File: src/rtl/jtag_tap_ctrl.sv
// TAP controller for the boundary-scan chain: 16-state TMS FSM, instruction
// register, bypass bit, BSR cell controls and TDO mux.
module jtag_tap_ctrl #(
   parameter int              IR_W      = 4,
   parameter logic [IR_W-1:0] EXTEST_OP = '0,
   parameter logic [IR_W-1:0] SAMPLE_OP = {{(IR_W-1){1'b0}}, 1'b1},
   parameter logic [IR_W-1:0] BYPASS_OP = '1
) (
   input  logic            TCK,
   input  logic            TRST,
   input  logic            TMS,
   input  logic            TDI,
   input  logic            bsr_scan_out,
   output logic            TDO,
   output logic            tdo_en,
   output logic            bsr_scan_in,
   output logic            shift_dr,
   output logic            capture_dr,
   output logic            update_dr,
   output logic            mode,
   output logic [IR_W-1:0] ir_out,
   output logic [3:0]      tap_state
);

   // state  | meaning
   // TLR    | test-logic-reset, IR forced to bypass
   // RTI    | run-test/idle
   // SEL_xx | select DR / IR column
   // CAP_xx | capture into DR / IR shift register
   // SH_xx  | shift TDI -> TDO
   // EX1_xx | exit-1 (to update or pause)
   // PAU_xx | pause, all registers hold
   // EX2_xx | exit-2 (back to shift or update)
   // UPD_xx | update DR / IR
   typedef enum logic [3:0] {
      EX2_DR = 4'h0, EX1_DR = 4'h1, SH_DR  = 4'h2, PAU_DR = 4'h3,
      SEL_IR = 4'h4, UPD_DR = 4'h5, CAP_DR = 4'h6, SEL_DR = 4'h7,
      EX2_IR = 4'h8, EX1_IR = 4'h9, SH_IR  = 4'hA, PAU_IR = 4'hB,
      RTI    = 4'hC, UPD_IR = 4'hD, CAP_IR = 4'hE, TLR    = 4'hF
   } tap_state_e;

   localparam logic [IR_W-1:0] IR_CAPTURE = {{(IR_W-1){1'b0}}, 1'b1};

   tap_state_e      state_q;
   tap_state_e      state_d;
   logic [IR_W-1:0] ir_q;
   logic [IR_W-1:0] ir_sr_q;
   logic            bypass_q;
   logic            bsr_sel;

   always_ff @(posedge TCK) begin
      if (TRST) state_q <= TLR;
      else      state_q <= state_d;
   end

   always_comb begin
      state_d = TLR;
      case (state_q)
         TLR:    state_d = TMS ? TLR    : RTI;
         RTI:    state_d = TMS ? SEL_DR : RTI;
         SEL_DR: state_d = TMS ? SEL_IR : CAP_DR;
         CAP_DR: state_d = TMS ? EX1_DR : SH_DR;
         SH_DR:  state_d = TMS ? EX1_DR : SH_DR;
         EX1_DR: state_d = TMS ? UPD_DR : PAU_DR;
         PAU_DR: state_d = TMS ? EX2_DR : PAU_DR;
         EX2_DR: state_d = TMS ? UPD_DR : SH_DR;
         UPD_DR: state_d = TMS ? SEL_DR : RTI;
         SEL_IR: state_d = TMS ? TLR    : CAP_IR;
         CAP_IR: state_d = TMS ? EX1_IR : SH_IR;
         SH_IR:  state_d = TMS ? EX1_IR : SH_IR;
         EX1_IR: state_d = TMS ? UPD_IR : PAU_IR;
         PAU_IR: state_d = TMS ? EX2_IR : PAU_IR;
         EX2_IR: state_d = TMS ? UPD_IR : SH_IR;
         UPD_IR: state_d = TMS ? SEL_DR : RTI;
         default: state_d = TLR;
      endcase
   end

   // Undefined opcodes fall through to the bypass path.
   assign bsr_sel = (ir_q == EXTEST_OP) || (ir_q == SAMPLE_OP);

   always_ff @(posedge TCK) begin
      if (TRST) begin
         ir_q       <= BYPASS_OP;
         ir_sr_q    <= '0;
         bypass_q   <= 1'b0;
         shift_dr   <= 1'b0;
         capture_dr <= 1'b0;
         update_dr  <= 1'b0;
         tdo_en     <= 1'b0;
      end else begin
         if (state_q == CAP_IR)     ir_sr_q <= IR_CAPTURE;
         else if (state_q == SH_IR) ir_sr_q <= {TDI, ir_sr_q[IR_W-1:1]};

         if (state_q == CAP_DR)     bypass_q <= 1'b0;
         else if (state_q == SH_DR) bypass_q <= TDI;

         if (state_d == TLR)         ir_q <= BYPASS_OP;
         else if (state_q == UPD_IR) ir_q <= ir_sr_q;

         // Decoded from the next state so each pulse lines up with its state.
         capture_dr <= bsr_sel && (state_d == CAP_DR);
         shift_dr   <= bsr_sel && (state_d == SH_DR);
         update_dr  <= bsr_sel && (state_d == UPD_DR);
         tdo_en     <= (state_d == SH_DR) || (state_d == SH_IR);
      end
   end

   always_comb begin
      TDO = 1'b0;
      if (state_q == SH_IR)      TDO = ir_sr_q[0];
      else if (state_q == SH_DR) TDO = bsr_sel ? bsr_scan_out : bypass_q;
   end

   assign bsr_scan_in = TDI;
   assign mode        = (ir_q == EXTEST_OP);
   assign ir_out      = ir_q;
   assign tap_state   = state_q;

endmodule

File: config.mk
export PLATFORM = asap7
export DESIGN_NAME = jtag_tap_ctrl
export DESIGN_NICKNAME = d
export VERILOG_FILES = /design/src/rtl/jtag_tap_ctrl.sv
export SDC_FILE = /design/constraint.sdc
export NUM_CORES = 1
export LEC_CHECK = 0
export BUFFER_PORTS_ARGS = -buffer_cell BUFx4_ASAP7_75t_R
export CAP_MARGIN = 20
export CORE_MARGIN = 1.2
export CORE_UTILIZATION = 49
export CORNER = BC
export DETAILED_ROUTE_END_ITERATION = 16
export PLACE_DENSITY = 0.75
export SETUP_SLACK_MARGIN = 20.0
export SLEW_MARGIN = 5
export SYNTH_ARGS = -nofsm -noshare
export SYNTH_HDL_FRONTEND = slang
export SYNTH_SLANG_ARGS = --single-unit
File: constraint.sdc
# times in ps, capacitances in fF
create_clock -name TCK -period 213 [get_ports TCK]
set_input_delay 21.3 -clock TCK [delete_from_list [all_inputs] [get_ports TCK]]
set_output_delay 21.3 -clock TCK [all_outputs]
set_load 3 [all_outputs]
==> results by group, run 1 <==
Die
  • Die outline height: 7.59 um
  • Initial cell density of the core: 0.529
  • Core area: 24.9 um^2
  • Die X: 7.59 um
  • # IOs: 20
  • Rows: 18
  • Die area: 57.6 um^2

Yosys
  • Yosys top cell area share: 0.376
  • Mapped Cells: 106
  • Ys async rst share: 0
  • Seq cells post-synth: 17
  • Synth Flop Type: DFFHQNx1
  • Most common cell in the netlist: DFFHQNx1
  • Syn Std Cell Area: 13.2 um^2
  • Synth top area cells: DFFHQNx1 (38%), AND2x2 (9.9%), OAI21x1 (5.3%)
  • Seq/Total Area, Yosys: 0.376
  • Syn_nets: 111
  • Commonest cells post-synth: DFFHQNx1 (17), AND2x2 (15), INVx1 (13), AND3x1 (6), OAI21x1 (6)
  • Synth cell types: 26
  • Avg Cell Area, Syn: 0.124 um^2
  • Warnings from Yosys: 1
  • Cell taking the most area after synthesis: DFFHQNx1

Timing
  • Setup violations, final: 0
  • Total Neg Setup Slack: 0 ps
  • Tightest hold margin: 1.81 ps
  • Final period util: 0.879
  • Max-slew violations: 0
  • RSZ-0062 raised after global routing: false
  • Final Hold Viols: 0
  • Final Skew: 2.10 ps
  • Slew HR: 0.788
  • Measured slew at the worst slew-check pin: 68.0 ps
  • Max Clock Freq: 5340 MHz
  • Minimum clock period: 187 ps

Placement
  • Placed Area: 15.5 um^2
  • IO Port Bufs: 19
  • Detail Placement HPWL: 176 um
  • Gpl congestion: 0.460

Global route
  • GRT Residual Overflow: 0
  • First-pass GRT wire length: 396 um
  • Largest net degree at the start of global routing: 13
  • GRT Resource Usage Total: 0.0530
  • Vias in the first global route: 855

Finish
  • ANT cells: 0
  • Area grow syn2layout: 22.9%
  • Fraction of layout cells with a size suffix above 1: 0.465
  • Fill cells: 141
  • Design area: 16.2 um^2
  • Fin util: 0.650
  • Final #Nets: 133

Routing
  • Via/cell ratio: 5.71
  • Final ANT Viol Nets: 0
  • Final wirelength: 229 um
  • Vias post-DR: 931
  • TritonRoute pass-1 iters: 2
  • Drt initial violations: 24
  • Post-DR wirelength/cell: 1.40 um
  • Residual DRC count: 0

Worst setup path
  • Startpoint Class: register
  • Worst reg2reg endpoint: ir_out[0]$_SDFFE_PP1P_
  • Crit path kind: register to output port
  • Crit. End Element: output port
  • R2r startpoint: tap_state[3]$_SDFF_PP1_
  • CP arrival: 166 ps
  • Required time worst endpoint: 192 ps
  • Worst Setup SP: tap_state[1]$_SDFF_PP1_
  • Crit Path Max Fanout: 5
  • Flop2flop setup slack: 56 ps
  • Crit path to: TDO
  • Worst R2R Path Depth: 4

Clocking
  • CTS Hold Buffers Added: 0
  • Clock Tree Buf Depth: 2
  • H-tree Lvls: 1
  • CTS clk-pin slew, worst paths: 21 ps
  • # clock sinks: 17
  • Clock Tree Root: BUFx2
  • Skew-Pair Late Insertion Delay: 32 ps
  • CTS tree: done
  • CTS Buf Count: 3

Pwr
  • Pwr Total: 296 uW
  • LEAKAGE: 11.1 nW
  • P per Cell Area: 18200 nW/um^2
  • Worst vdd ir: 7.41 mV

Job
  • Max-cap violations: 0

Status
  • Status: finished, final reports clean

Min path
  • Worst hold-check path type: input pin to register
## flip-flops by register name, summed over array words and instances, names as in the netlist
name	flops
update_dr	1
tdo_en	1
capture_dr	1
tap_state	4
ir_out	4
ir_sr_q	4
shift_dr	1
bypass_q	1
## worst min path at each step
stage	startpoint	slack (ps)	to	depth (start not counted)
floorplan	TMS	27	tap_state[0]$_SDFF_PP1_	1
global placement	TRST	39	ir_sr_q[2]$_SDFFE_PP0P_	2
detailed placement	TRST	39	ir_sr_q[2]$_SDFFE_PP0P_	2
CTS	TRST	1	ir_sr_q[2]$_SDFFE_PP0P_	2
global route	TRST	1	ir_sr_q[2]$_SDFFE_PP0P_	2
finish	TRST	2	ir_sr_q[2]$_SDFFE_PP0P_	2
## worst max-delay path, stage by stage (launching register included)
cell      delay [ps]
DFFHQNx2          52
INVx6              8
AND2x2            15
OA211x2           25
OA21x2            13
BUFx4             20
## layer usage
layer,wire length [um],up-vias,global-route usage
M1,-,393,-
M2,100,462,0.127
M3,97,67,0.0897
M4,23,9,0.0206
M5,7,0,0.0241
M6,0,0,0
M7,0,-,0
## cells by family after synthesis
kind of cell    after synthesis  synth area share
flops                        17             0.376
buf+inv                      22             0.119
compound gates               24             0.209
simple gates                 43             0.296
## power breakdown
group,internal (mW),switching (mW)
Sequential,0.133,0.0119
Clock,0.0251,0.0371
Combinational,0.0435,0.0450
## layout make-up
| cell class | count | area, um^2 | share of cell area |
|---|---|---|---|
| Multi-Input combinational cell | 67 | 6.78 | 0.418 |
| Sequential cell | 17 | 5.00 | 0.308 |
| Timing Repair Buffer | 23 | 2.29 | 0.141 |
| Tap cell | 36 | 1.05 | 0.0647 |
| Inverter | 16 | 0.802 | 0.0495 |
| Clock buffer | 4 | 0.292 | 0.0180 |
## cell usage in the layout, fill, tap and decap left out, types with 2 or more instances in the layout
cell type,count
BUFx4,19
DFFHQNx2,3
OR4x1,2
INVx1,13
OR3x1,4
NOR2x1,4
DFFHQNx1,14
AND2x2,15
BUFx2,4
NAND2x1,3
INVx2,2
AOI21x1,4
BUFx3,4
OA21x2,4
OAI21x1,6
OA211x2,2
AND4x1,4
OR2x2,3
AO21x1,4
AND3x1,5
## repair_timing
item / CTS / global route
cloned: 0 / 0
setup endpoints to repair: 1 / 1
setup buffers: 1 / 2
pin swaps: 0 / 1
resized for setup: 4 / 1
## per-stage QoR
step | instances | setup slack (ps)
6_report | 163 | 25.7
3_3_place_gp | 156 | 47.9
2_1_floorplan | 106 | 69.0
3_5_place_dp | 156 | 48.0
5_1_grt | 163 | 20.3
4_1_cts | 161 | 21.5
Note: power is estimated with default switching activity, not from simulation.
==> run 2, diff against run 1 <==
--- a/config.mk
+++ b/config.mk
@@ -11,7 +11,7 @@
 export CORE_UTILIZATION = 49
 export CORNER = BC
 export DETAILED_ROUTE_END_ITERATION = 16
-export PLACE_DENSITY = 0.75
+export PLACE_DENSITY = 0.78
 export SETUP_SLACK_MARGIN = 20.0
 export SLEW_MARGIN = 5
 export SYNTH_ARGS = -nofsm -noshare
==> constraint.sdc (replaced) <==
# times in ps, capacitances in fF
create_clock -name TCK -period 160 [get_ports TCK]
set_input_delay 16 -clock TCK [delete_from_list [all_inputs] [get_ports TCK]]
set_output_delay 16 -clock TCK [all_outputs]
set_load 3 [all_outputs]
==> run 2 against run 1 <==
The run now ends with negative setup slack unresolved. Final area increased by 20%. Via count increased by 20%. Critical path type unchanged. Setup slack got worse by 41 ps.
==> results by group, run 2 (synthesis gave the netlist of run 1 again) <==
Clocking
  • Skew-Pair Late Insertion Delay: 33 ps (about the same)
  • # clock sinks: 17 (unchanged)
  • Clock Tree Buf Depth: 2 (unchanged)
  • CTS clk-pin slew, worst paths: 23 ps (+2 ps)
  • CTS tree: done
  • CTS Buf Count: 3 (unchanged)
  • H-tree Lvls: 1 (unchanged)
  • Clock Tree Root: BUFx2

Routing
  • Final ANT Viol Nets: 0 (unchanged)
  • Vias post-DR: 1117 (+20%)
  • Post-DR wirelength/cell: 1.60 um (+14%)
  • Final wirelength: 299 um (+31%)
  • TritonRoute pass-1 iters: 2 (unchanged)
  • Residual DRC count: 0 (unchanged)
  • Via/cell ratio: 5.97 (+4.6%)
  • Drt initial violations: 7 (-71%)

Worst setup path
  • Crit path top cell by count: BUFx6f
  • CP peak stage delay: 41 ps (-10 ps)
  • CP Buf/Inv Count: 3 (+1)
  • Worst path slowest cell: DFFHQNx1
  • Crit Path Max Fanout: 2 (-3)
  • Required time worst endpoint: 144 ps (-48 ps)
  • Startpoint Class: register
  • CP arrival: 159 ps (-7 ps)
  • Crit path max-delay family: flip-flops
  • Crit. End Element: output port
  • Crit path kind: register to output port
  • Worst path cell trace: BUFx6f > INVx6 > AND2x4 > OA211x2 > OA21x2 > BUFx6f

Global route
  • GRT Residual Overflow: 0 (unchanged)
  • First-pass GRT wire length: 464 um (+17%)
  • Vias in the first global route: 983 (+15%)
  • GRT Resource Usage Total: 0.0623 (+0.00934)
  • Largest net degree at the start of global routing: 11 (-2)

Status
  • Status: finished, violations left
  • Violated checks: negative setup slack

Die
  • Initial cell density of the core: 0.529 (unchanged)
  • # IOs: 20 (unchanged)
  • Die area: 57.6 um^2 (unchanged)
  • Die outline height: 7.59 um (unchanged)
  • Die X: 7.59 um (unchanged)
  • Rows: 18 (unchanged)
  • Core area: 24.9 um^2 (unchanged)

Pwr
  • Worst vdd ir: 9.30 mV (+25%)
  • LEAKAGE: 14.9 nW (+34%)
  • P per Cell Area: 23800 nW/um^2 (+30%)

Finish
  • Fraction of layout cells with a size suffix above 1: 0.576 (+0.112)
  • Non-filler cells, final: 187 (+15%)
  • Final #Nets: 157 (+18%)
  • Design area: 19.5 um^2 (+20%)
  • ANT cells: 0 (unchanged)
  • Area grow syn2layout: 47.5%
  • Fill cells: 119 (-16%)
  • Fin util: 0.781 (+0.130)
  • Commonest non-fill, non-tap cell in the layout: BUFx3
  • Most frequent cells in the layout: BUFx3 (19), DFFHQNx1 (15), BUFx4 (14), AND2x2 (13)

Timing
  • Max-slew violations: 0 (unchanged)
  • Slew HR: 0.862 (+0.0749)
  • Final Skew: 1.99 ps (-0.111 ps)
  • Max Clock Freq: 5710 MHz
  • Final worst setup slack: -15.1 ps (-40.8 ps)
  • Setup violations, final: 7 (+7)
  • Measured slew at the worst slew-check pin: 44.0 ps (-24.0 ps)
  • Minimum clock period: 175 ps
  • Total Neg Setup Slack: -23.8 ps (-23.8 ps)
  • RSZ-0062 raised after global routing: true
  • Final period util: 1.09
  • Final Hold Viols: 0 (unchanged)

Placement
  • Pre-CTS WS: 4.76 ps (-43.3 ps)
  • Detail Placement HPWL: 192 um (+9.1%)
  • Gpl congestion: 0.468 (+1.9%)
  • Placed Area: 16.0 um^2 (+3.2%)
  • IO Port Bufs: 19 (unchanged)
  • Placed Cells: 161 (+3.2%)

Min path
  • Worst hold-check path type: input pin to register

Job
  • Max-cap violations: 0 (unchanged)
==> run 2: layout make-up <==
type | count | area (um^2) | share of cell area
Tap cell | 36 | 1.05 | 0.0539
Inverter | 16 | 0.919 | 0.0472
Timing Repair Buffer | 47 | 5.18 | 0.266
Sequential cell | 17 | 4.99 | 0.256
Clock buffer | 4 | 0.292 | 0.0150
Multi-Input combinational cell | 67 | 7.04 | 0.362
==> run 2: path summary, 6_finish.rpt <==
path                                 from                       to  slack [ps]  cells after the start
hold / removal                       TRST  ir_sr_q[1]$_SDFFE_PP0P_           7                      3
setup / recovery  tap_state[1]$_SDFF_PP1_                      TDO         -15                      6
hold reg to reg   ir_sr_q[0]$_SDFFE_PP0P_  ir_sr_q[0]$_SDFFE_PP0P_          46                      1
setup reg to reg  tap_state[0]$_SDFF_PP1_     update_dr$_SDFF_PP0_          -4                      7
==> run 2: repair_timing <==
action                                 in CTS  in global routing
endpoints found under the hold margin       3                  0
pin swaps                                   7                  5
setup buffers                              11                 10
gates cloned                                0                  0
gates resized for setup                    30                  8
setup endpoints to repair                  15                 17
hold buffers                                1                  0
==> run 2: power breakdown <==
part	leakage, nW	switching, mW	internal, mW	total, mW
clock network	0.174	0.0536	0.0335	0.0871
logic	12.2	0.0852	0.104	0.190
registers	2.59	0.00971	0.177	0.186
==> run 2: routing by layer <==
layer  routed length (um)  up-vias  GRT usage  part of all wire
M7                      0        -          0                 0
M6                      0        0          0                 0
M5                      5        0     0.0146             0.017
M4                     34        8     0.0278              0.11
M3                    145       71      0.126              0.48
M2                    115      597      0.136              0.38
M1                      -      441          -                 -
==> run 2: stage by stage <==
step	hold slack [ps]	total power, mW
6_report	7.04	0.463
3_3_place_gp	34.1	0.319
2_1_floorplan	21.9	0.293
3_5_place_dp	34.1	0.320
5_1_grt	6.96	0.474
4_1_cts	8.35	0.435
==> run 2: tightest hold or removal path, stage by stage <==
cell	delay (ps)
BUFx2	10
BUFx4	21
AOI21x1	7
==> run 3, diff against run 2 <==
--- a/config.mk
+++ b/config.mk
@@ -10,6 +10,7 @@
 export CORE_MARGIN = 1.2
 export CORE_UTILIZATION = 49
 export CORNER = BC
+export CTS_BUF_LIST = BUFx4_ASAP7_75t_R
 export DETAILED_ROUTE_END_ITERATION = 16
 export PLACE_DENSITY = 0.78
 export SETUP_SLACK_MARGIN = 20.0
==> run 3 against run 2 <==
Clock-buffer cell count is the same. Sequential cell count is the same. Die area did not move. Power grew 6.7%. Combinational power up 3%. Non-clock buffer count stayed put. Final area grew 1.5%. First-iteration DRC count unchanged. The run still ends with negative setup slack unresolved. Critical path type unchanged. Sequential share of layout area decreased by 0.38 points.
==> results by group, run 3 (synthesis gave the netlist of run 1 again) <==
Die
  • Initial cell density of the core: 0.529 (unchanged)
  • Rows: 18 (unchanged)
  • # IOs: 20 (unchanged)
  • Die area: 57.6 um^2 (unchanged)
  • Core area: 24.9 um^2 (unchanged)
  • Die X: 7.59 um (unchanged)
  • Die outline height: 7.59 um (unchanged)

Routing
  • Vias post-DR: 1119 (+0.18%)
  • TritonRoute pass-1 iters: 3 (+1)
  • Final ANT Viol Nets: 0 (unchanged)
  • Drt initial violations: 7 (unchanged)
  • Post-DR wirelength/cell: 1.66 um (+3.7%)
  • Final wirelength: 310 um (+3.7%)
  • Via/cell ratio: 5.98 (+0.18%)
  • Residual DRC count: 0 (unchanged)

Timing
  • Setup violations, final: 1 (-6)
  • Measured slew at the worst slew-check pin: 44.3 ps (+0.227 ps)
  • Slew HR: 0.862 (about the same)
  • Final period util: 1.11 (+0.0177)
  • Minimum clock period: 178 ps (+2.84 ps)
  • Max-slew violations: 0 (unchanged)
  • Max Clock Freq: 5620 MHz (-1.6%)
  • Final Hold Viols: 0 (unchanged)
  • Final worst setup slack: -18.0 ps (-2.84 ps)
  • RSZ-0062 raised after global routing: true
  • Final Skew: 1.72 ps (-0.271 ps)
  • Tightest hold margin: 3.78 ps (-3.26 ps)

Finish
  • Most frequent cells in the layout: BUFx4 (17), BUFx3 (17), DFFHQNx1 (15), BUFx6f (13)
  • ANT cells: 0 (unchanged)
  • Design area: 19.8 um^2 (+1.5%)
  • Final #Nets: 157 (unchanged)
  • Fin util: 0.792 (+0.0117)
  • Area grow syn2layout: 49.7%
  • Fraction of layout cells with a size suffix above 1: 0.576 (unchanged)

Worst setup path
  • R2r startpoint: tap_state[1]$_SDFF_PP1_
  • Crit path to: TDO
  • Worst Setup SP: tap_state[1]$_SDFF_PP1_
  • Crit path kind: register to output port
  • Worst reg2reg endpoint: ir_out[2]$_SDFFE_PP1P_
  • Crit Path Max Fanout: 2 (unchanged)
  • Worst R2R Path Depth: 7 (unchanged)
  • Required time worst endpoint: 144 ps (about the same)
  • Crit. End Element: output port
  • Startpoint Class: register
  • Flop2flop setup slack: 2 ps (+6 ps)
  • CP arrival: 162 ps (+3 ps)

Job
  • Max-cap violations: 0 (unchanged)

Global route
  • M3 Use GR: 0.120 (-0.00598)
  • M2 usage: 0.141 (+0.00516)
  • Largest net degree at the start of global routing: 10 (-1)
  • GR peak layer: M2
  • GRT Residual Overflow: 0 (unchanged)
  • Vias in the first global route: 973 (-1.0%)
  • GRT Resource Usage Total: 0.0617 (-0.000611)
  • First-pass GRT wire length: 458 um (-1.3%)
  • GR Util M4: 0.0242 (-0.00356)

Pwr
  • P per Cell Area: 25000 nW/um^2 (+5.1%)
  • Pwr Total: 494 uW (+6.7%)
  • NetSw: 150 uW (+0.76%)
  • Sw frac: 0.303 (-0.0179)
  • Worst vdd ir: 11.8 mV (+26%)
  • Seq pwr share: 0.378 (-0.025)
  • Int Pwr: 345 uW (+9.5%)
  • LEAKAGE: 15.2 nW (+2.0%)
  • Logic pwr share: 0.395 (-0.014)
  • Clk pwr share: 0.227 (+0.039)

Placement
  • IO Port Bufs: 19 (unchanged)
  • Gpl congestion: 0.468 (unchanged)
  • Placed Area: 16.0 um^2 (unchanged)
  • Detail Placement HPWL: 192 um (unchanged)

Min path
  • Worst hold-check path type: input pin to register
  • Hold depth: 3 (unchanged)

Clocking
  • CTS tree: done
  • Skew-Pair Late Insertion Delay: 38 ps (+5 ps)
  • Clock Tree Buf Depth: 2 (unchanged)
  • # clock sinks: 17 (unchanged)
  • CTS clk-pin slew, worst paths: 16 ps (-7 ps)
  • Clock Tree Root: BUFx4
  • CTS Buf Count: 3 (unchanged)
  • H-tree Lvls: 1 (unchanged)

Status
  • Status: finished, violations left
  • Violated checks: negative setup slack
==> run 3: cell count changes in the layout (fill, tap and decap cells not counted), moves of 2 or more <==
cell and change:
BUFx4 +3, BUFx3 -2, BUFx2 -4, BUFx4f +2
==> run 3: repair_timing <==
action                                  in CTS  in global routing
endpoints found under the setup margin      15                 19
endpoints found under the hold margin        3                  0
hold buffers                                 1                  0
gates resized for setup                     17                 25
setup buffers                               11                 10
pin swaps                                    2                  7
==> run 3: worst min path at each step <==
stage	start	endpoint	slack, ps
floorplan	TMS	tap_state[0]$_SDFF_PP1_	22
global placement	TRST	ir_sr_q[2]$_SDFFE_PP0P_	34
detailed placement	TRST	ir_sr_q[1]$_SDFFE_PP0P_	34
CTS	TRST	ir_sr_q[1]$_SDFFE_PP0P_	4
global route	TRST	ir_sr_q[1]$_SDFFE_PP0P_	4
finish	TRST	ir_sr_q[1]$_SDFFE_PP0P_	4
==> run 3: routing by layer <==
layer,share of wire,routed length [um],vias up
M1,-,-,441
M6,0,0,0
M2,0.36,112,579
M3,0.49,152,92
M5,0.016,5,0
M7,0,0,-
M4,0.13,39,7
==> run 3: layout make-up <==
type / count / area (um^2)
Multi-Input combinational cell: 67 / 7.14
Timing Repair Buffer: 47 / 5.28
Fill cell: 123 / 5.18
Sequential cell: 17 / 4.99
Tap cell: 36 / 1.05
Inverter: 16 / 0.889
Clock buffer: 4 / 0.408
==> run 3: stage by stage <==
| stage | setup WS, ps | cells | setup TNS (ps) |
|---|---|---|---|
| finish | -18.0 | 187 | -18.0 |
| global route | -22.1 | 187 | -29.4 |
| CTS | -16.9 | 177 | -23.3 |
| detailed placement | 4.76 | 161 | 0 |
| global placement | 6.98 | 161 | 0 |
| floorplan | 20.7 | 106 | 0 |
==> run 3: power by group through the flow <==
stage,registers [mW],logic (mW),clock network [mW]
after global routing,0.187,0.202,0.116
after floorplan,0.190,0.103,0
after global placement,0.194,0.125,0
final,0.187,0.195,0.112
after detailed placement,0.195,0.126,0
after CTS,0.186,0.157,0.111
==> run 3: worst max-delay path: stages, from the launching register on <==
cell,delay (ps)
DFFHQNx1,40
BUFx6f,16
INVx6,5
AND2x4,12
OA211x2,24
OA21x2,14
BUFx6f,13
